This design was run with a modified .lib file in place of the original IHP SG13G2 PDK's. Gate delays, capacitances and power were changed (see the excerpt below), so these are not the results of the original IHP SG13G2. The PDK's .lef, .gds and wire RC files are unchanged.

## src/rtl/snake_ctrl.sv

```systemverilog
// snake_ctrl: snake game-state sequencer with ring-buffer body
// and a registered 101-bit occupancy vector for the renderer.
module snake_ctrl #(
    parameter int GRID_W   = 10,
    parameter int GRID_H   = 10,
    parameter int MAX_LEN  = 16,
    parameter int INIT_LEN = 3
) (
    input  logic         clk,
    input  logic         rst_n,
    input  logic         start,
    input  logic         tick,
    input  logic [1:0]   dir_in,
    input  logic         dir_valid,
    input  logic [6:0]   food_pos,
    output logic [100:0] regtar,
    output logic [6:0]   head_pos,
    output logic [4:0]   length,
    output logic         food_eaten,
    output logic         busy
);

    localparam int PW = $clog2(MAX_LEN);

    localparam logic [2:0] S_IDLE   = 3'd0;
    localparam logic [2:0] S_INIT   = 3'd1;
    localparam logic [2:0] S_RUN    = 3'd2;
    localparam logic [2:0] S_STEP   = 3'd3;
    localparam logic [2:0] S_COMMIT = 3'd4;
    localparam logic [2:0] S_DEAD   = 3'd5;

    localparam logic [99:0]   INIT_MAP = 100'b111 << 52;
    localparam logic [PW-1:0] P1       = PW'(1);

    logic [2:0]    state;
    logic [99:0]   bmap;
    logic          over;
    logic [6:0]    hd;
    logic [4:0]    len;
    logic          eat;
    logic [1:0]    cur_dir;
    logic [1:0]    pend_dir;
    logic [PW-1:0] hptr;
    logic [PW-1:0] tptr;
    logic [6:0]    ring [MAX_LEN];

    logic [6:0]    nh_r;
    logic          hit_r;
    logic          grow_r;
    logic          eat_r;

    logic [6:0]    tail_cell;
    logic [6:0]    hx;
    logic [6:0]    hy;
    logic [6:0]    nh;
    logic          wall;
    logic          grow;
    logic          on_body;
    logic          selfh;

    assign tail_cell = ring[tptr];
    assign hx = 7'(hd % 7'(GRID_W));
    assign hy = 7'(hd / 7'(GRID_W));
    assign busy = (state == S_INIT) || (state == S_STEP) ||
                  (state == S_COMMIT);

    // pend_dir is the direction that takes effect on this step
    always_comb begin
        nh   = hd;
        wall = 1'b0;
        unique case (pend_dir)
            2'd0: begin
                wall = (hy == 7'd0);
                nh   = hd - 7'(GRID_W);
            end
            2'd1: begin
                wall = (hx == 7'(GRID_W - 1));
                nh   = hd + 7'd1;
            end
            2'd2: begin
                wall = (hy == 7'(GRID_H - 1));
                nh   = hd + 7'(GRID_W);
            end
            2'd3: begin
                wall = (hx == 7'd0);
                nh   = hd - 7'd1;
            end
        endcase
        grow    = (nh == food_pos) && (len < 5'(MAX_LEN));
        on_body = (nh < 7'd100) ? bmap[nh] : 1'b0;
        selfh   = on_body && !((nh == tail_cell) && !grow);
    end

    always_ff @(posedge clk) begin
        if (state == S_INIT) begin
            ring[PW'(0)] <= 7'd52;
            ring[PW'(1)] <= 7'd53;
            ring[PW'(2)] <= 7'd54;
        end else if (state == S_COMMIT && !hit_r) begin
            ring[hptr + P1] <= nh_r;
        end
    end

    always_ff @(posedge clk or negedge rst_n) begin
        if (!rst_n) begin
            state      <= S_IDLE;
            bmap       <= '0;
            over       <= 1'b0;
            hd         <= '0;
            len        <= '0;
            eat        <= 1'b0;
            cur_dir    <= 2'd1;
            pend_dir   <= 2'd1;
            hptr       <= '0;
            tptr       <= '0;
            nh_r       <= '0;
            hit_r      <= 1'b0;
            grow_r     <= 1'b0;
            eat_r      <= 1'b0;
            regtar     <= '0;
            head_pos   <= '0;
            length     <= '0;
            food_eaten <= 1'b0;
        end else begin
            regtar     <= {over, bmap};
            head_pos   <= hd;
            length     <= len;
            food_eaten <= eat;
            eat        <= 1'b0;
            if (dir_valid && (dir_in != (cur_dir ^ 2'd2)))
                pend_dir <= dir_in;
            unique case (state)
                S_IDLE: if (start) state <= S_INIT;
                S_INIT: begin
                    bmap     <= INIT_MAP;
                    over     <= 1'b0;
                    hd       <= 7'd54;
                    len      <= 5'(INIT_LEN);
                    tptr     <= '0;
                    hptr     <= PW'(2);
                    cur_dir  <= 2'd1;
                    pend_dir <= 2'd1;
                    state    <= S_RUN;
                end
                S_RUN: if (tick) state <= S_STEP;
                S_STEP: begin
                    cur_dir <= pend_dir;
                    nh_r    <= nh;
                    hit_r   <= wall || selfh;
                    grow_r  <= grow;
                    eat_r   <= (nh == food_pos);
                    state   <= S_COMMIT;
                end
                S_COMMIT: begin
                    if (hit_r) begin
                        over  <= 1'b1;
                        state <= S_DEAD;
                    end else begin
                        // clear before set so a head landing on the old tail keeps its bit
                        if (!grow_r) begin
                            bmap[tail_cell] <= 1'b0;
                            tptr            <= tptr + P1;
                        end else begin
                            len <= len + 5'd1;
                        end
                        bmap[nh_r] <= 1'b1;
                        hptr       <= hptr + P1;
                        hd         <= nh_r;
                        eat        <= eat_r;
                        state      <= S_RUN;
                    end
                end
                S_DEAD: if (start) state <= S_INIT;
                default: state <= S_IDLE;
            endcase
        end
    end

endmodule
```

## config.mk

```make
export PLATFORM = ihp-sg13g2
export DESIGN_NAME = snake_ctrl
export DESIGN_NICKNAME = d
export VERILOG_FILES = /design/src/rtl/snake_ctrl.sv
export SDC_FILE = /design/constraint.sdc
export NUM_CORES = 1
export LEC_CHECK = 0
export ABC_AREA = 1
export BUFFER_PORTS_ARGS = -buffer_cell sg13g2_buf_2
export CAP_MARGIN = 20
export CORE_ASPECT_RATIO = 1.75
export CORE_MARGIN = 24
export CORE_UTILIZATION = 60
export CTS_CLUSTER_DIAMETER = 100
export CTS_CLUSTER_SIZE = 6
export DETAILED_ROUTE_END_ITERATION = 6
export LIB_FILES = /design/modified/sg13g2_stdcell_typ_1p20V_25C.lib
export PLACE_DENSITY = 0.82
export SETUP_SLACK_MARGIN = 0.05
export SYNTH_ARGS = -nofsm -noshare
export SYNTH_HDL_FRONTEND = slang
export SYNTH_SLANG_ARGS = --single-unit
```

## constraint.sdc

```tcl
create_clock -name clk -period 3.1 [get_ports clk]
set_input_delay 0.31 -clock clk [delete_from_list [all_inputs] [get_ports clk]]
set_output_delay 0.31 -clock clk [all_outputs]
set_load 0.05 [all_outputs]
```

## ihp-sg13g2_excerpts/config.mk

```make
# From ihp-sg13g2/config.mk (excerpt)
# A value set with ?= is a default, which the design's own settings replace.
export DONT_USE_CELLS += \
sg13g2_lgcp_1 \
sg13g2_sighold \
sg13g2_slgcp_1 \
sg13g2_dfrbp_2
export MIN_ROUTING_LAYER    ?= Metal2
export MAX_ROUTING_LAYER    ?= Metal5
```

## ihp-sg13g2_excerpts/tech.lef

```lef
# From ihp-sg13g2/lef/sg13g2_tech.lef (excerpt)
LAYER Metal2
  TYPE ROUTING ;
  DIRECTION VERTICAL ;
  PITCH 0.48 ;
  WIDTH 0.20 ;
END Metal2
LAYER Metal3
  TYPE ROUTING ;
  DIRECTION HORIZONTAL ;
  PITCH 0.42 ;
  WIDTH 0.20 ;
END Metal3
LAYER Metal4
  TYPE ROUTING ;
  DIRECTION VERTICAL ;
  PITCH 0.48 ;
  WIDTH 0.20 ;
END Metal4
LAYER Metal5
  TYPE ROUTING ;
  DIRECTION HORIZONTAL ;
  PITCH 0.42 ;
  WIDTH 0.20 ;
END Metal5
# From ihp-sg13g2/lef/sg13g2_stdcell.lef (excerpt)
SITE CoreSite
  CLASS CORE ;
  SIZE 0.48 BY 3.78 ;
END CoreSite
```

## ihp-sg13g2_excerpts/setRC.tcl

```tcl
# From ihp-sg13g2/setRC.tcl (excerpt)
# Resistance in kohm and capacitance in pF, per um of wire. Final timing uses extracted values instead.
set_layer_rc -layer Metal2 -resistance 2.53519E-03 -capacitance 1.69121E-04
set_layer_rc -layer Metal3 -resistance 1.54329E-03 -capacitance 1.82832E-04
set_layer_rc -layer Metal4 -resistance 6.31424E-04 -capacitance 1.66454E-04
set_layer_rc -layer Metal5 -resistance 6.84051E-04 -capacitance 8.57431E-05
set_wire_rc -signal -resistance 2.07259E-03 -capacitance 1.73072E-04
set_wire_rc -clock -resistance 2.48603E-03 -capacitance 1.44812E-04
```

## ihp-sg13g2_excerpts/modified/cells.lib

```liberty
/* Modified .lib (not the original IHP SG13G2 values) */
/* Excerpt of the modified library that the flow read. It holds, for a selection of cell families,
   the type with the most total area after synthesis of run 1. Some cells of the worst setup path
   after synthesis of run 1 are included. Some of that path's arcs have their delay table, with only
   the index points near the path's slews and loads. The other tables are samples, cut to their
   first index points. Other cells, attributes and tables are omitted. */
/* /design/modified/sg13g2_stdcell_typ_1p20V_25C.lib (modified) */
library (sg13g2_stdcell_typ_1p20V_25C) {
  delay_model : table_lookup;
  capacitive_load_unit (1,pf);
  leakage_power_unit : "1pW";
  time_unit : "1ns";
  voltage_unit : "1V";
  nom_voltage : 1.2;
  power_lut_template (POWER_7x7ds1) {
    variable_1 : input_transition_time;
    variable_2 : total_output_net_capacitance;
  }
  lu_table_template (TIMING_DELAY_7x7ds1) {
    variable_1 : input_net_transition;
    variable_2 : total_output_net_capacitance;
  }
  power_lut_template (passive_POWER_7x1ds1) {
    variable_1 : input_transition_time;
  }
  cell (sg13g2_a22oi_1) {
    area : 10.8486;
    cell_leakage_power : 134.699;
    pin (Y) {
      direction : "output";
      function : "!((A1*A2)+(B1*B2))";
      timing () {
        related_pin : "A1";
        timing_sense : negative_unate;
        timing_type : combinational;
        cell_rise (TIMING_DELAY_7x7ds1) {
          index_1 ("0.0186, 0.0966");
          index_2 ("0.001, 0.0234");
          values ( \
            "0.0773277, 0.265336", \
            "0.1173, 0.312964" \
          );
        }
      }
      internal_power () {
        related_pin : "B2";
        rise_power (POWER_7x7ds1) {
          index_1 ("0.0186, 0.0966");
          index_2 ("0.001, 0.0234");
          values ( \
            "0.00304233, 0.00332961", \
            "0.002731, 0.00306377" \
          );
        }
      }
    }
    pin (A1) {
      direction : "input";
      capacitance : 0.0026691;
      rise_capacitance : 0.00264929;
      fall_capacitance : 0.00268892;
    }
    pin (A2) {
      direction : "input";
      capacitance : 0.00266229;
      rise_capacitance : 0.00270647;
      fall_capacitance : 0.00261812;
    }
    pin (B1) {
      direction : "input";
      capacitance : 0.00261257;
      rise_capacitance : 0.00273054;
      fall_capacitance : 0.0024946;
    }
    pin (B2) {
      direction : "input";
      capacitance : 0.00259324;
      rise_capacitance : 0.00264776;
      fall_capacitance : 0.00253872;
    }
  }
  cell (sg13g2_and2_1) {
    area : 9.072;
    pin (X) {
      direction : "output";
      function : "(A*B)";
      timing () {
        related_pin : "A";
        timing_sense : positive_unate;
        timing_type : combinational;
        cell_rise (TIMING_DELAY_7x7ds1) {
          index_1 ("0.0186, 0.0966, 0.174");
          index_2 ("0.001, 0.0234");
          values ( \
            "0.0895016, 0.182361", \
            "0.132958, 0.227131", \
            "0.161475, 0.256763" \
          );
        }
      }
    }
    pin (A) {
      direction : "input";
      capacitance : 0.00216118;
      rise_capacitance : 0.00216271;
      fall_capacitance : 0.00215963;
    }
    pin (B) {
      direction : "input";
      capacitance : 0.0021557;
      rise_capacitance : 0.00220107;
      fall_capacitance : 0.00211033;
    }
  }
  cell (sg13g2_and3_1) {
    area : 12.7008;
    cell_leakage_power : 173.061;
    pin (X) {
      direction : "output";
      function : "(A*B*C)";
    }
    pin (A) {
      direction : "input";
      capacitance : 0.00215536;
      rise_capacitance : 0.00214931;
      fall_capacitance : 0.00216141;
    }
    pin (B) {
      direction : "input";
      capacitance : 0.00213725;
      rise_capacitance : 0.00217305;
      fall_capacitance : 0.00210145;
    }
    pin (C) {
      direction : "input";
      capacitance : 0.00214411;
      rise_capacitance : 0.00219012;
      fall_capacitance : 0.0020981;
    }
  }
  cell (sg13g2_buf_1) {
    area : 7.2576;
    cell_leakage_power : 122.452;
    pin (X) {
      direction : "output";
      function : "A";
    }
    pin (A) {
      direction : "input";
      capacitance : 0.00224076;
      rise_capacitance : 0.0022698;
      fall_capacitance : 0.00221171;
    }
  }
  cell (sg13g2_buf_8) {
    area : 23.5872;
    pin (X) {
      direction : "output";
      function : "A";
      timing () {
        related_pin : "A";
        timing_sense : positive_unate;
        timing_type : combinational;
        cell_fall (TIMING_DELAY_7x7ds1) {
          index_1 ("0.0186, 0.0966, 0.174");
          index_2 ("0.001, 0.1872");
          values ( \
            "0.0996045, 0.203163", \
            "0.158313, 0.263783", \
            "0.1974, 0.306289" \
          );
        }
      }
    }
    pin (A) {
      direction : "input";
      capacitance : 0.00848012;
      rise_capacitance : 0.00862176;
      fall_capacitance : 0.00833849;
    }
  }
  cell (sg13g2_dfrbpq_1) {
    area : 48.9888;
    cell_leakage_power : 331.835;
    pin (Q) {
      direction : "output";
      function : "IQ";
      timing () {
        related_pin : "CLK";
        timing_sense : non_unate;
        timing_type : rising_edge;
        cell_rise (TIMING_DELAY_7x7ds1) {
          index_1 ("0.0186, 0.0966");
          index_2 ("0.001, 0.0234, 0.039");
          values ( \
            "0.189138, 0.268083, 0.320495", \
            "0.234598, 0.314239, 0.366792" \
          );
        }
      }
    }
    pin (CLK) {
      direction : "input";
      capacitance : 0.00243732;
      rise_capacitance : 0.00261303;
      fall_capacitance : 0.00223232;
      internal_power () {
        rise_power (passive_POWER_7x1ds1) {
          index_1 ("0.0186, 0.0966");
          values ( \
            "0.0110468, 0.0106605" \
          );
        }
      }
    }
    pin (D) {
      direction : "input";
      capacitance : 0.00124927;
      rise_capacitance : 0.00124039;
      fall_capacitance : 0.00125815;
    }
    pin (RESET_B) {
      direction : "input";
      capacitance : 0.00447626;
      rise_capacitance : 0.004485;
      fall_capacitance : 0.00446897;
    }
    ff (IQ,IQN) {
      clear : "RESET_B'";
      clocked_on : "CLK";
      next_state : "D";
    }
  }
  cell (sg13g2_inv_1) {
    area : 5.4432;
    cell_leakage_power : 55.4428;
    pin (Y) {
      direction : "output";
      function : "!(A)";
    }
    pin (A) {
      direction : "input";
      capacitance : 0.00246601;
      rise_capacitance : 0.00251051;
      fall_capacitance : 0.00242151;
    }
  }
  cell (sg13g2_inv_2) {
    area : 7.2576;
    pin (Y) {
      direction : "output";
      function : "!(A)";
      timing () {
        related_pin : "A";
        timing_sense : negative_unate;
        timing_type : combinational;
        cell_rise (TIMING_DELAY_7x7ds1) {
          index_1 ("0.0186, 0.0966");
          index_2 ("0.001, 0.0468");
          values ( \
            "0.021637, 0.102006", \
            "0.0407328, 0.153326" \
          );
        }
      }
    }
    pin (A) {
      direction : "input";
      capacitance : 0.0048804;
      rise_capacitance : 0.0049677;
      fall_capacitance : 0.00479308;
    }
  }
  cell (sg13g2_mux2_1) {
    area : 18.144;
    cell_leakage_power : 174.901;
    pin (X) {
      direction : "output";
      function : "(!S*A0)+(S*A1)";
      timing () {
        related_pin : "A0";
        timing_sense : positive_unate;
        timing_type : combinational;
        cell_rise (TIMING_DELAY_7x7ds1) {
          index_1 ("0.0186, 0.0966");
          index_2 ("0.001, 0.0234");
          values ( \
            "0.101091, 0.191455", \
            "0.146533, 0.237323" \
          );
        }
      }
    }
    pin (A0) {
      direction : "input";
      capacitance : 0.00286397;
      rise_capacitance : 0.0029077;
      fall_capacitance : 0.00282022;
    }
    pin (A1) {
      direction : "input";
      capacitance : 0.00297115;
      rise_capacitance : 0.00301471;
      fall_capacitance : 0.00292759;
    }
    pin (S) {
      direction : "input";
      capacitance : 0.00520182;
      rise_capacitance : 0.00524949;
      fall_capacitance : 0.00515415;
    }
  }
  cell (sg13g2_nand2_1) {
    area : 7.2576;
    cell_leakage_power : 55.247;
    pin (Y) {
      direction : "output";
      function : "!(A*B)";
    }
    pin (A) {
      direction : "input";
      capacitance : 0.00222217;
      rise_capacitance : 0.00225428;
      fall_capacitance : 0.00219005;
    }
    pin (B) {
      direction : "input";
      capacitance : 0.00229315;
      rise_capacitance : 0.00238394;
      fall_capacitance : 0.00220235;
    }
  }
  cell (sg13g2_nand2_2) {
    area : 10.8864;
    pin (Y) {
      direction : "output";
      function : "!(A*B)";
      timing () {
        related_pin : "A";
        timing_sense : negative_unate;
        timing_type : combinational;
        cell_fall (TIMING_DELAY_7x7ds1) {
          index_1 ("0.0186, 0.0966");
          index_2 ("0.001, 0.0468, 0.078");
          values ( \
            "0.0449696, 0.208149, 0.315876", \
            "0.078836, 0.275214, 0.384249" \
          );
        }
      }
    }
    pin (A) {
      direction : "input";
      capacitance : 0.00430555;
      rise_capacitance : 0.00437685;
      fall_capacitance : 0.00423425;
    }
    pin (B) {
      direction : "input";
      capacitance : 0.00439911;
      rise_capacitance : 0.00458328;
      fall_capacitance : 0.00421494;
    }
  }
  cell (sg13g2_nor2_1) {
    area : 7.2576;
    cell_leakage_power : 58.0465;
    pin (Y) {
      direction : "output";
      function : "!(A+B)";
      internal_power () {
        related_pin : "B";
        rise_power (POWER_7x7ds1) {
          index_1 ("0.0186, 0.0966, 0.174");
          index_2 ("0.001, 0.0234, 0.039");
          values ( \
            "0.00236173, 0.00280347, 0.00280612", \
            "0.00227354, 0.00253567, 0.00257322", \
            "0.00243646, 0.00251228, 0.00253241" \
          );
        }
      }
    }
    pin (A) {
      direction : "input";
      capacitance : 0.00246295;
      rise_capacitance : 0.00243987;
      fall_capacitance : 0.00248604;
    }
    pin (B) {
      direction : "input";
      capacitance : 0.00236444;
      rise_capacitance : 0.00242414;
      fall_capacitance : 0.00230473;
    }
  }
  cell (sg13g2_nor2_2) {
    area : 10.8864;
    pin (Y) {
      direction : "output";
      function : "!(A+B)";
      timing () {
        related_pin : "B";
        timing_sense : negative_unate;
        timing_type : combinational;
        cell_rise (TIMING_DELAY_7x7ds1) {
          index_1 ("0.0186, 0.0966, 0.174");
          index_2 ("0.001, 0.0234");
          values ( \
            "0.0338564, 0.108256", \
            "0.0562275, 0.145234", \
            "0.0677391, 0.176158" \
          );
        }
      }
    }
    pin (A) {
      direction : "input";
      capacitance : 0.00470069;
      rise_capacitance : 0.00466366;
      fall_capacitance : 0.00473772;
    }
    pin (B) {
      direction : "input";
      capacitance : 0.0045395;
      rise_capacitance : 0.00465841;
      fall_capacitance : 0.00442058;
    }
  }
  cell (sg13g2_o21ai_1) {
    area : 9.072;
    cell_leakage_power : 141.837;
    pin (Y) {
      direction : "output";
      function : "!((A1+A2)*B1)";
      timing () {
        related_pin : "A1";
        timing_sense : negative_unate;
        timing_type : combinational;
        cell_rise (TIMING_DELAY_7x7ds1) {
          index_1 ("0.0186, 0.0966, 0.174");
          index_2 ("0.001, 0.0234, 0.039");
          values ( \
            "0.103604, 0.346622, 0.513025", \
            "0.14779, 0.39685, 0.563692", \
            "0.17652, 0.439836, 0.607288" \
          );
        }
      }
    }
    pin (A1) {
      direction : "input";
      capacitance : 0.00306811;
      rise_capacitance : 0.0031524;
      fall_capacitance : 0.00298382;
    }
    pin (A2) {
      direction : "input";
      capacitance : 0.00303995;
      rise_capacitance : 0.00321006;
      fall_capacitance : 0.00286983;
    }
    pin (B1) {
      direction : "input";
      capacitance : 0.00292076;
      rise_capacitance : 0.00300265;
      fall_capacitance : 0.00283887;
    }
  }
  cell (sg13g2_tiehi) {
    area : 7.2576;
    cell_leakage_power : 40.6463;
    pin (L_HI) {
      direction : "output";
      function : "1";
    }
  }
  cell (sg13g2_xnor2_1) {
    area : 14.5152;
    cell_leakage_power : 222.034;
    pin (Y) {
      direction : "output";
      function : "!(A^B)";
      timing () {
        related_pin : "B";
        timing_sense : non_unate;
        timing_type : combinational;
        cell_rise (TIMING_DELAY_7x7ds1) {
          index_1 ("0.0186, 0.0966");
          index_2 ("0.001, 0.0234, 0.039");
          values ( \
            "0.0509112, 0.194627, 0.291852", \
            "0.0814742, 0.233521, 0.331059" \
          );
        }
      }
    }
    pin (A) {
      direction : "input";
      capacitance : 0.0047223;
      rise_capacitance : 0.00475018;
      fall_capacitance : 0.00469442;
    }
    pin (B) {
      direction : "input";
      capacitance : 0.00427418;
      rise_capacitance : 0.00429207;
      fall_capacitance : 0.00425629;
    }
  }
}
```

The following results are with the modified .lib, not the original.
== Cells and area after synthesis of run 1, for the excerpt's cell types ==
Cells by type
  dfrbpq_1: count 365, area of all instances 17880.9 sq um
  a22oi_1: count 232, area of all instances 2516.9 sq um
  nor2_1: count 263, area of all instances 1908.7 sq um
  inv_1: count 322, area of all instances 1752.7 sq um
  nand2_1: count 115, area of all instances 834.6 sq um
  buf_1: count 80, area of all instances 580.6 sq um
  buf_8: count 24, area of all instances 566.1 sq um
  xnor2_1: count 22, area of all instances 319.3 sq um
  nor2_2: count 28, area of all instances 304.8 sq um
  inv_2: count 15, area of all instances 108.9 sq um
  o21ai_1: count 12, area of all instances 108.9 sq um
  mux2_1: count 3, area of all instances 54.4 sq um
  nand2_2: count 4, area of all instances 43.5 sq um
  and3_1: count 3, area of all instances 38.1 sq um
  and2_1: count 4, area of all instances 36.3 sq um
  tiehi: count 1, area of all instances 7.3 sq um
  types not in the excerpt (19): count 621, area of all instances 6299.6 sq um
  all cells: count 2114, area of all instances 33361.7 sq um

== Worst setup path after synthesis of run 1, arc by arc ==
No wires, ideal clock.
Start of the path
  path type: register to register
  launch clock arrival: 0.0000 ns
Arc by arc
  dfrbpq_1: pins CLK->Q, edges rise->rise, input transition 0.0000 ns, fanout 2, load 0.0218 pF, cell delay 0.2515 ns, output arrival 0.2515 ns
  buf_16: pins A->X, edges rise->rise, input transition 0.1175 ns, fanout 10, load 0.0362 pF, cell delay 0.1696 ns, output arrival 0.4211 ns
  nand2_2: pins A->Y, edges rise->fall, input transition 0.0435 ns, fanout 1, load 0.0083 pF, cell delay 0.0836 ns, output arrival 0.5048 ns
  buf_8: pins A->X, edges fall->fall, input transition 0.0671 ns, fanout 8, load 0.0291 pF, cell delay 0.1520 ns, output arrival 0.6567 ns
  xnor2_1: pins B->Y, edges fall->rise, input transition 0.0442 ns, fanout 3, load 0.0090 pF, cell delay 0.1130 ns, output arrival 0.7697 ns
  nor2_2: pins B->Y, edges rise->fall, input transition 0.1151 ns, fanout 2, load 0.0069 pF, cell delay 0.0596 ns, output arrival 0.8294 ns
  nor2_2: pins B->Y, edges fall->rise, input transition 0.0392 ns, fanout 2, load 0.0068 pF, cell delay 0.0601 ns, output arrival 0.8895 ns
  and2_1: pins A->X, edges rise->rise, input transition 0.0540 ns, fanout 1, load 0.0046 pF, cell delay 0.1245 ns, output arrival 1.0140 ns
  nor3_2: pins C->Y, edges rise->fall, input transition 0.0473 ns, fanout 1, load 0.0083 pF, cell delay 0.0434 ns, output arrival 1.0573 ns
  buf_8: pins A->X, edges fall->fall, input transition 0.0360 ns, fanout 10, load 0.0270 pF, cell delay 0.1272 ns, output arrival 1.1846 ns
  nor2_2: pins A->Y, edges fall->rise, input transition 0.0414 ns, fanout 1, load 0.0172 pF, cell delay 0.1046 ns, output arrival 1.2892 ns
  buf_16: pins A->X, edges rise->rise, input transition 0.0986 ns, fanout 9, load 0.0785 pF, cell delay 0.1736 ns, output arrival 1.4628 ns
  buf_16: pins A->X, edges rise->rise, input transition 0.0577 ns, fanout 10, load 0.0265 pF, cell delay 0.1263 ns, output arrival 1.5891 ns
  nor2_2: pins B->Y, edges rise->fall, input transition 0.0354 ns, fanout 1, load 0.0047 pF, cell delay 0.0318 ns, output arrival 1.6209 ns
  nor3_2: pins A->Y, edges fall->rise, input transition 0.0197 ns, fanout 1, load 0.0024 pF, cell delay 0.0833 ns, output arrival 1.7042 ns
  nand3_1: pins B->Y, edges rise->fall, input transition 0.0726 ns, fanout 2, load 0.0067 pF, cell delay 0.1733 ns, output arrival 1.8775 ns
  nor3_2: pins C->Y, edges fall->rise, input transition 0.1383 ns, fanout 2, load 0.0073 pF, cell delay 0.1174 ns, output arrival 1.9949 ns
  nor2b_2: pins A->Y, edges rise->fall, input transition 0.1080 ns, fanout 1, load 0.0048 pF, cell delay 0.0523 ns, output arrival 2.0472 ns
  inv_2: pins A->Y, edges fall->rise, input transition 0.0343 ns, fanout 1, load 0.0022 pF, cell delay 0.0278 ns, output arrival 2.0750 ns
  nor2b_2: pins B_N->Y, edges rise->rise, input transition 0.0186 ns, fanout 1, load 0.0047 pF, cell delay 0.0976 ns, output arrival 2.1726 ns
  nor2b_2: pins A->Y, edges rise->fall, input transition 0.0444 ns, fanout 1, load 0.0045 pF, cell delay 0.0342 ns, output arrival 2.2068 ns
  nor2b_2: pins A->Y, edges fall->rise, input transition 0.0274 ns, fanout 1, load 0.0012 pF, cell delay 0.0368 ns, output arrival 2.2436 ns
At the end point
  data arrival time: 2.2436 ns
  data required time: 2.9571 ns
  slack: 0.7135 ns

The following results are with the modified .lib, not the original.
==> results of run 1 <==
registers in the layout, summed over array words and instances (netlist names), 2 cells and up:
name	flops
state	3
nh_r	7
ring	112
bmap	100
regtar	101
length	5
cur_dir	2
len	5
head_pos	7
pend_dir	2
hd	7
hptr	4
tptr	4
final timing paths:
kind	from	to	slack (ns)
min reg2reg	len[3]$_DFFE_PN0P_	length[3]$_DFF_PN0_	0.25
max in group asynchronous	rst_n	tptr[0]$_DFFE_PN0P_	1.73
max	tptr[1]$_DFFE_PN0P_	bmap[63]$_DFFE_PN0P_	0.17
min in group asynchronous	rst_n	regtar[94]$_DFF_PN0_	0.51
max reg2reg	tptr[1]$_DFFE_PN0P_	bmap[63]$_DFFE_PN0P_	0.17
min	dir_in[1]	pend_dir[1]$_DFFE_PN0P_	0.07
worst max-delay path: stages (launching register included):
cell,delay (ns)
dfrbpq_1,0.24
buf_1,0.24
buf_2,0.27
nor3_1,0.26
a221oi_1,0.13
nor2_1,0.10
nor3_1,0.08
nor2_2,0.20
inv_2,0.09
nor2_1,0.07
inv_1,0.12
nor2_1,0.35
nand2_1,0.24
a22oi_1,0.19
inv_1,0.07
a22oi_1,0.10
inv_1,0.06
cells in the final DEF (no fill, tap or decap):
master / instances
a22oi_1: 232
inv_2: 15
nor2b_1: 138
a21oi_2: 5
buf_4: 3
dlygate4sd3_1: 1
buf_16: 81
and3_1: 3
and2_1: 4
a21oi_1: 194
mux2_1: 3
nand3_1: 4
a21o_1: 1
nand2_1: 115
xor2_1: 7
dfrbpq_2: 2
a221oi_1: 9
nor3_2: 13
buf_8: 16
nor2_1: 259
o21ai_1: 12
inv_16: 1
nor3_1: 133
inv_4: 7
nor2b_2: 11
buf_2: 148
inv_1: 322
dfrbpq_1: 363
nor2_2: 32
tiehi: 112
inv_8: 1
nand2_2: 4
nor4_1: 15
nand2b_1: 4
buf_1: 194
xnor2_1: 22
nor4_2: 2
where the power goes:
part | internal (W) | switching [W] | total [W]
Sequential | 0.00686 | 0.000222 | 0.00708
Combinational | 0.00164 | 0.00303 | 0.00467
Clock | 0.00416 | 0.00152 | 0.00567
routing by layer:
| layer | GRT usage | vias to the layer above | share of wire |
|---|---|---|---|
| Metal5 | 0 | - | 0.0033 |
| Metal4 | 0.03643 | 43 | 0.16 |
| Metal3 | 0.1477 | 1375 | 0.34 |
| Metal2 | 0.3441 | 7792 | 0.49 |
| Metal1 | - | 7802 | - |
logic make-up (layout without fill, tap and decap cells):
kind of cell / Yosys count / after routing / share of synthesized area
xor+xnor: 29 / 29 / 0.01262
flops: 365 / 365 / 0.5360
compound gates: 453 / 453 / 0.1378
simple gates: 737 / 737 / 0.1865
buf+inv: 526 / 789 / 0.1253
other cells: 1 / 112 / 0.0002175
mux: 3 / 3 / 0.001632
through the flow:
step                setup WS (ns)  cell area [sq um]  total power [W]  std cells
finish                     0.1679              38910          0.01742       2488
global route              0.06693              38910          0.01801       2488
CTS                       0.06403              38670          0.01715       2477
detailed placement      -0.009839              34970          0.01147       2394
global placement          0.07862              34970          0.01137       2394
floorplan                  0.7135              34180          0.01042       2225
cell type report:
type                       instances  area, sq um  share of cell area
inverter                         346         1990             0.05116
sequential                       365        17880              0.4597
timing repair buffer             361         3179             0.08170
clock buffer                      82         3683             0.09467
tie                              112        812.9             0.02089
multi-input combinational       1222        11360              0.2919
repair_timing:
action                                 4_1_cts  5_1_grt
hold buffers                                 0        1
gates resized for setup                      5       29
setup endpoints to repair                    7       90
endpoints found under the hold margin        0        1
pin swaps                                    1        7
setup buffers                                1       10
==> results.py, run 1 <==
metrics = {
    "job": {
        "cap_violations": 0,
    },
    "setup_path": {
        "ff2ff_path_depth": 16,
        "cp-end-kind": "flip-flop",
        "worstSetupPathType": "reg -> reg",
        "cp.required_ns": 3.50,
        "start_kind": "flip-flop",
        "path_max_fanout": 8,
        "arrival_ns": 3.33,
    },
    "drt": {
        "final_antenna_net_count": 0,
        "initialDrtViolationCount": 1542,
        "route.metal3.wl_mm": 26.44,
        "metal2Wirelength_mm": 38.37,
        "firstDrtPassIters": 5,
        "wire_per_inst_microns": 31.22,
        "via_per_inst": 6.838,
        "dr_total_vias": 17012,
        "drc": 0,
        "wl_metal4_mm": 12.60,
        "wl_mm": 77.67,
    },
    "cells_and_area": {
        "utilization": 0.7136,
        "syn2layout_area_growth_pct": 16.59,
        "layout-drive-gt1-share": 0.1371,
        "nets": 2500,
        "fillers": 2321,
        "antenna_cells": 0,
    },
    "clocking": {
        "clk_pin_slew_ns": 0.04,
        "root_buffer": "buf_16",
        "cts_tree": "done",
        "cts.path.max_buffers": 3,
        "cts.sinks": 365,
        "cts_buffers": 78,
        "cts_max_level": 4,
        "clock_latency_ns": 0.54,
    },
    "timing": {
        "setup_violations": 0,
        "finalSetupTns_ns": 0,
        "fin_skew_ns": 0.01741,
        "period_share": 0.9458,
        "clock.fmax_mhz": 341.1,
        "slew_headroom": 0.6565,
        "hold_viol_final": 0,
        "tightest_slew_ns": 0.8614,
        "maxSlewViolCount": 0,
        "period_needed_ns": 2.932,
        "hold_ws_ns": 0.06906,
        "drv_fanout": 1,
        "rsz0062_at_grt": "false",
    },
    "grt": {
        "grt_max_degree": 17,
        "grt_pass1_vias": 15293,
        "grt_pass1_wl_mm": 115.7,
        "grt_use_total": 0.1254,
        "globalRoute.totalOverflow": 0,
        "antenna_found_initial": 0,
    },
    "power_and_ir_drop": {
        "powerDensity_nw_per_um2": 447.7,
        "ir_drop_mv": 11.09,
        "leakage_nw": 975.1,
    },
    "placement": {
        "gp_congestion": 0.5878,
        "io_buffers": 128,
        "place_hpwl_mm": 57.28,
    },
    "synth": {
        "synth_cell_type_count": 35,
        "yosys.area.top_type": "dfrbpq_1",
        "synth_commonest_cells": "dfrbpq_1 (365), inv_1 (322), nor2_1 (263), a22oi_1 (232), a21oi_1 (195)",
        "synth_cells": 2114,
        "netlist_area_sq_um": 33370,
        "yosysMostFrequentCell": "dfrbpq_1",
        "synth_area_leaders": "dfrbpq_1 (54%), a22oi_1 (7.5%), nor2_1 (5.7%)",
        "synthFlopType": "dfrbpq_1",
        "synth_top_area_share": 0.5360,
        "yosys_register_bits": 365,
        "synth_area_per_cell_sq_um": 15.79,
        "yosysSeqAreaShare": 0.5360,
        "yosys_warnings": 1,
    },
    "die": {
        "design.die.area_sq_um": 81450,
        "io-pin-count": 129,
        "core_area_sq_um": 54520,
        "num_rows": 81,
        "die_h_microns": 360.0,
        "die_w_microns": 226.3,
        "nWellTaps": 0,
        "initial_core_util": 0.6120,
    },
    "worst_hold_path": {
        "holdPathStages": 3,
        "hp-class": "in -> reg",
    },
    "outcome": {
        "violations": "max-fanout violations",
        "status": "complete, but fails checks",
    },
}
(Power assumes the default switching activity.)
==> inputs of run 2 (changes only) <==
--- a/config.mk
+++ b/config.mk
@@ -10,5 +10,7 @@
 export CAP_MARGIN = 20
+export CELL_PAD_IN_SITES_DETAIL_PLACEMENT = 0
+export CELL_PAD_IN_SITES_GLOBAL_PLACEMENT = 2
 export CORE_ASPECT_RATIO = 1.75
 export CORE_MARGIN = 24
-export CORE_UTILIZATION = 60
+export CORE_UTILIZATION = 40
 export CTS_CLUSTER_DIAMETER = 100
@@ -17,3 +19,3 @@
 export LIB_FILES = /design/modified/sg13g2_stdcell_typ_1p20V_25C.lib
-export PLACE_DENSITY = 0.82
+export PLACE_DENSITY_LB_ADDON = 0.1
 export SETUP_SLACK_MARGIN = 0.05
==> constraint.sdc (replaced) <==
create_clock -name clk -period 3.1 [get_ports clk]
set_input_delay 0.62 -clock clk [delete_from_list [all_inputs] [get_ports clk]]
set_output_delay 0.62 -clock clk [all_outputs]
set_load 0.05 [all_outputs]
The following results are with the modified .lib, not the original.
==> run 2 against run 1 <==
  * The run still ends with max-fanout violations unresolved
  * Via count decreased by 8.1%
  * Clock power about the same
  * Sequential cell count unchanged
  * Die area increased by 41%
  * Final cell count increased by 2.2%
  * Routed wire length increased by 5.9%
  * Combinational power increased by 5.4%
  * Sequential power about the same
  * Register-to-register slack improved by 0.04 ns
  * Maximum frequency increased by 1.5%
  * Clock skew decreased by 0.0024 ns
  * Largest power group unchanged
==> results.py, run 2 (synthesis gave the netlist of run 1 again) <==
metrics = {
    "placement": {
        "place_hpwl_mm": 65.61,
        "gp_congestion": 0.4898,
        "dp.cells": 2449,
        "place_area_sq_um": 35830,
        "io_buffers": 128,
    },
    "timing": {
        "period_share": 0.9317,
        "maxSlewViolCount": 0,
        "fin_skew_ns": 0.01499,
        "setup_violations": 0,
        "hold_viol_final": 0,
        "slew_headroom": 0.6350,
        "clock.fmax_mhz": 346.2,
        "drv_fanout": 1,
        "rsz0062_at_grt": "false",
        "tightest_slew_ns": 0.9153,
        "period_needed_ns": 2.888,
    },
    "clocking": {
        "cts_buffers": 78,
        "clock_latency_ns": 0.54,
        "cts.sinks": 365,
        "cts.path.max_buffers": 3,
        "clk_pin_slew_ns": 0.04,
        "cts_max_level": 4,
        "cts_tree": "done",
        "root_buffer": "buf_16",
    },
    "setup_path": {
        "worstSetupPathType": "reg -> reg",
        "max_stage_delay_ns": 0.27,
        "cp.required_ns": 3.49,
        "path_max_fanout": 8,
        "start_kind": "flip-flop",
        "arrival_ns": 3.28,
        "crit_family": "simple AND/OR/NAND/NOR gates",
        "cp-end-kind": "flip-flop",
        "crit_buf_inv": 6,
        "cp_cell_sequence": "buf_2 > buf_8 > buf_1 > nor3_1 > nor4_1 > nor3_1 > nor2_2 > nand2_2 > nor3_2 > buf_8 > nand2_1 > a22oi_1 > inv_1 > a22oi_1 > inv_1",
        "cp_slowest_cell": "nor3_2",
    },
    "cells_and_area": {
        "fillers": 4956,
        "largest_reg_flops": 112,
        "final_area_sq_um": 39680,
        "nets": 2554,
        "top_regs": "ring (112), regtar (101), bmap (100)",
        "antenna_cells": 0,
        "utilization": 0.4817,
        "syn2layout_area_growth_pct": 18.90,
        "seq_area_sq_um": 17890,
        "regMostFlops": "ring",
        "final_cell_mix": "dfrbpq_1 (362), inv_1 (322), nor2_1 (260)",
        "final_common_cell": "dfrbpq_1",
        "layout-drive-gt1-share": 0.1467,
        "layout.cells.non_filler": 2542,
        "multi_input_area_sq_um": 11360,
    },
    "drt": {
        "final_antenna_net_count": 0,
        "firstDrtPassIters": 7,
        "initialDrtViolationCount": 1027,
        "wire_per_inst_microns": 32.37,
        "via_per_inst": 6.153,
        "wl_mm": 82.28,
        "dr_total_vias": 15642,
        "drc": 0,
    },
    "die": {
        "initial_core_util": 0.4051,
        "core_area_sq_um": 82370,
        "io-pin-count": 129,
        "die_w_microns": 266.3,
        "nWellTaps": 0,
        "num_rows": 100,
        "design.die.area_sq_um": 114600,
        "die_h_microns": 430.1,
    },
    "grt": {
        "grt_max_degree": 17,
        "grt_pass1_wl_mm": 119.8,
        "globalRoute.totalOverflow": 0,
        "antenna_found_initial": 0,
        "grt_pass1_vias": 15374,
        "grt_use_total": 0.09455,
    },
    "power_and_ir_drop": {
        "powerDensity_nw_per_um2": 445.5,
        "leakage_nw": 2109,
        "ir_drop_mv": 9.330,
    },
    "worst_hold_path": {
        "hp-class": "reg -> reg",
    },
    "job": {
        "cap_violations": 0,
    },
    "outcome": {
        "violations": "max-fanout violations",
        "status": "complete, but fails checks",
    },
}
-- run 2: cell count changes in the layout (fill, tap and decap cells not counted), moves of 3 or more --
cell | previous run | this run
buf_2 | 148 | 160
buf_1 | 194 | 218
buf_8 | 16 | 37
buf_4 | 3 | 0
-- run 2: worst paths after layout --
kind,start,end,slack [ns],cells past startpoint
max,tptr[1]$_DFFE_PN0P_,bmap[0]$_DFFE_PN0P_,0.21,15
min,eat$_DFF_PN0_,food_eaten$_DFF_PN0_,0.24,0
min in group asynchronous,rst_n,regtar[62]$_DFF_PN0_,0.80,2
max reg2reg,tptr[1]$_DFFE_PN0P_,bmap[0]$_DFFE_PN0P_,0.21,15
min reg2reg,eat$_DFF_PN0_,food_eaten$_DFF_PN0_,0.24,0
max in group asynchronous,rst_n,regtar[9]$_DFF_PN0_,1.59,4
-- run 2: power by group --
group	internal, W	switching, W
clock	0.00416	0.00152
combinational	0.00180	0.00312
sequential	0.00686	0.000222
total	0.0128	0.00486
-- run 2: repair_timing --
| item | CTS | global route |
|---|---|---|
| gates resized for setup | 3 | 11 |
| pin swaps | 2 | 2 |
| setup endpoints to repair | 2 | 70 |
| setup buffers | 6 | 5 |
| hold buffers | 0 | 0 |
| cloned | 0 | 0 |
-- run 2: area by class of cell --
cell class	count	share of cell area
Sequential cell	365	0.4508
Multi-Input combinational cell	1222	0.2864
Timing Repair Buffer	415	0.09936
Clock buffer	82	0.09283
Inverter	346	0.05016
Tie cell	112	0.02049
-- run 2: per-layer routing --
layer	track usage	wire length, microns	vias to the layer above
Metal1	-	-	7919
Metal2	0.2589	46770	7223
Metal3	0.1251	30440	496
Metal4	0.007999	5062	4
Metal5	0	12	-
-- run 2: stage by stage --
step	total power [W]	worst slack, ns	TNS [ns]	hold slack [ns]
detailed placement	0.01197	-0.2202	-0.2202	0.2307
finish	0.01768	0.2116	0	0.2449
CTS	0.01772	0.1183	0	0.2367
global placement	0.01194	-0.2234	-0.2234	0.2291
global route	0.01851	0.05709	0	0.2488
floorplan	0.01042	0.7135	0	0.2227
==> inputs of run 3 (changes only) <==
- CORE_UTILIZATION: 40 -> 36
- clock period: 3.1 -> 2.54 ns (I/O delays scaled with it)
The following results are with the modified .lib, not the original.
==> run 3 against run 2 <==
  * Hold slack worse by 0.033 ns
  * Clock power grew 23%
  * Critical endpoint is now bmap[98]$_DFFE_PN0P_
  * Non-clock buffer count grew 92
  * Count of clock-buffer cells in the layout unchanged
  * The flow finishes with violations (max-fanout violations, negative setup slack)
  * Combinational power increased by 44%
  * Design area is 5.3% higher
  * Register-to-register slack worse by 0.45 ns
==> results.py, run 3 (synthesis gave the netlist of run 1 again) <==
metrics = {
    "outcome": {
        "status": "complete, but fails checks",
        "violations": "max-fanout violations, negative setup slack",
    },
    "timing": {
        "hold_ws_ns": 0.2122,
        "drv_fanout": 1,
        "rsz0062_at_grt": "true",
        "clock.fmax_mhz": 359.8,
        "hold_viol_final": 0,
        "finalSetupTns_ns": -14.51,
        "period_share": 1.094,
        "setup_ws_ns": -0.2391,
        "setup_violations": 101,
        "period_needed_ns": 2.779,
        "slew_headroom": 0.6588,
        "fin_skew_ns": 0.01563,
        "maxSlewViolCount": 0,
        "tightest_slew_ns": 0.8554,
    },
    "power_and_ir_drop": {
        "power_w": 0.02267,
        "powerDensity_nw_per_um2": 542.7,
        "leakage_nw": 2446,
        "ir_drop_mv": 7.378,
    },
    "placement": {
        "dp.cells": 2524,
        "io_buffers": 128,
        "gp_congestion": 0.5311,
        "place_hpwl_mm": 71.38,
    },
    "die": {
        "die_h_microns": 450.8,
        "initial_core_util": 0.3657,
        "design.die.area_sq_um": 125400,
        "die_w_microns": 278.2,
        "num_rows": 105,
        "core_area_sq_um": 91260,
        "nWellTaps": 0,
        "io-pin-count": 129,
    },
    "worst_hold_path": {
        "hp-class": "in -> reg",
    },
    "clocking": {
        "clock_latency_ns": 0.55,
        "clk_pin_slew_ns": 0.04,
        "cts_buffers": 78,
        "cts_tree": "done",
        "cts.sinks": 365,
        "root_buffer": "buf_16",
        "cts.path.max_buffers": 3,
        "cts_max_level": 4,
    },
    "drt": {
        "dr_total_vias": 16210,
        "drc": 0,
        "final_antenna_net_count": 0,
        "wire_per_inst_microns": 33.99,
        "wl_mm": 89.52,
        "initialDrtViolationCount": 1126,
        "firstDrtPassIters": 7,
        "via_per_inst": 6.154,
    },
    "cells_and_area": {
        "largest_reg_flops": 112,
        "antenna_cells": 0,
        "utilization": 0.4577,
        "nets": 2646,
        "syn2layout_area_growth_pct": 25.17,
        "final_cell_mix": "dfrbpq_1 (361), inv_1 (313), buf_1 (254)",
        "layout-drive-gt1-share": 0.2232,
        "layout.cells.non_filler": 2634,
        "regMostFlops": "ring",
        "top_regs": "ring (112), regtar (101), bmap (100)",
        "final_common_cell": "dfrbpq_1",
    },
    "grt": {
        "grt_pass1_vias": 15999,
        "grt_pass1_wl_mm": 128.6,
        "grt_use_total": 0.09295,
        "globalRoute.totalOverflow": 0,
        "antenna_found_initial": 0,
        "grt_max_degree": 17,
    },
    "setup_path": {
        "path_max_fanout": 4,
        "start_kind": "flip-flop",
        "worstSetupPathType": "reg -> reg",
        "cp.required_ns": 2.94,
        "cp-end-kind": "flip-flop",
        "arrival_ns": 3.18,
    },
    "job": {
        "cap_violations": 0,
    },
}
-- run 3: changes by cell type in the layout (fill, tap and decap cells not counted), sizes merged --
cell  change
buf      +92
-- run 3: power breakdown --
group	switching [W]	internal, W	total [W]
logic	0.00428	0.00281	0.00709
registers	0.000241	0.00837	0.00861
clock network	0.00189	0.00507	0.00696
total	0.00641	0.0163	0.0227
-- run 3: worst paths after layout --
| check | startpoint | endpoint | slack [ns] | cells after the start |
|---|---|---|---|---|
| max | tptr[0]$_DFFE_PN0P_ | bmap[98]$_DFFE_PN0P_ | -0.24 | 18 |
| min in group asynchronous | rst_n | regtar[37]$_DFF_PN0_ | 0.29 | 1 |
| max in group asynchronous | rst_n | regtar[10]$_DFF_PN0_ | 1.25 | 4 |
| max reg2reg | tptr[0]$_DFFE_PN0P_ | bmap[98]$_DFFE_PN0P_ | -0.24 | 18 |
| min | dir_in[0] | pend_dir[0]$_DFFE_PN1P_ | 0.21 | 2 |
| min reg2reg | eat$_DFF_PN0_ | food_eaten$_DFF_PN0_ | 0.25 | 0 |
-- run 3: layout make-up --
| class | instances | area, sq um |
|---|---|---|
| multi-input combinational | 1222 | 12040 |
| clock buffer | 82 | 3683 |
| timing repair buffer | 507 | 5322 |
| tie | 112 | 812.9 |
| inverter | 346 | 2025 |
| sequential | 365 | 17890 |
| fill | 5545 | 49490 |
-- run 3: critical path, cell delays in order, from the launching register on --
cell and delay, ns:
dfrbpq_2 0.26, buf_8 0.15, inv_8 0.04, nor2_2 0.14
buf_8 0.20, buf_8 0.13, a221oi_1 0.19, nor2b_2 0.16
nor3_2 0.10, nor2_2 0.09, buf_1 0.15, buf_1 0.11
buf_1 0.11, nor3_2 0.21, nand2_2 0.17, a22oi_1 0.17
inv_1 0.07, a22oi_1 0.11, inv_1 0.06
-- run 3: what timing repair did --
action / 4_1_cts / 5_1_grt
setup buffers: 28 / 5
endpoints found under the setup margin: 103 / 114
hold buffers: 0 / 0
pin swaps: 73 / 80
gates resized for setup: 164 / 68
-- run 3: routing by layer --
layer,routed length (microns),track usage,vias up
Metal3,32540,0.1205,462
Metal1,-,-,8117
Metal5,5,0,-
Metal4,4854,0.008933,4
Metal2,52120,0.2571,7627
-- run 3: per-stage QoR --
step / setup slack, ns / instance area (sq um)
2_1_floorplan: 0.1535 / 34180
3_3_place_gp: -0.4508 / 36690
3_5_place_dp: -0.5145 / 36710
4_1_cts: -0.1578 / 41420
5_1_grt: -0.3675 / 41770
6_report: -0.2391 / 41770
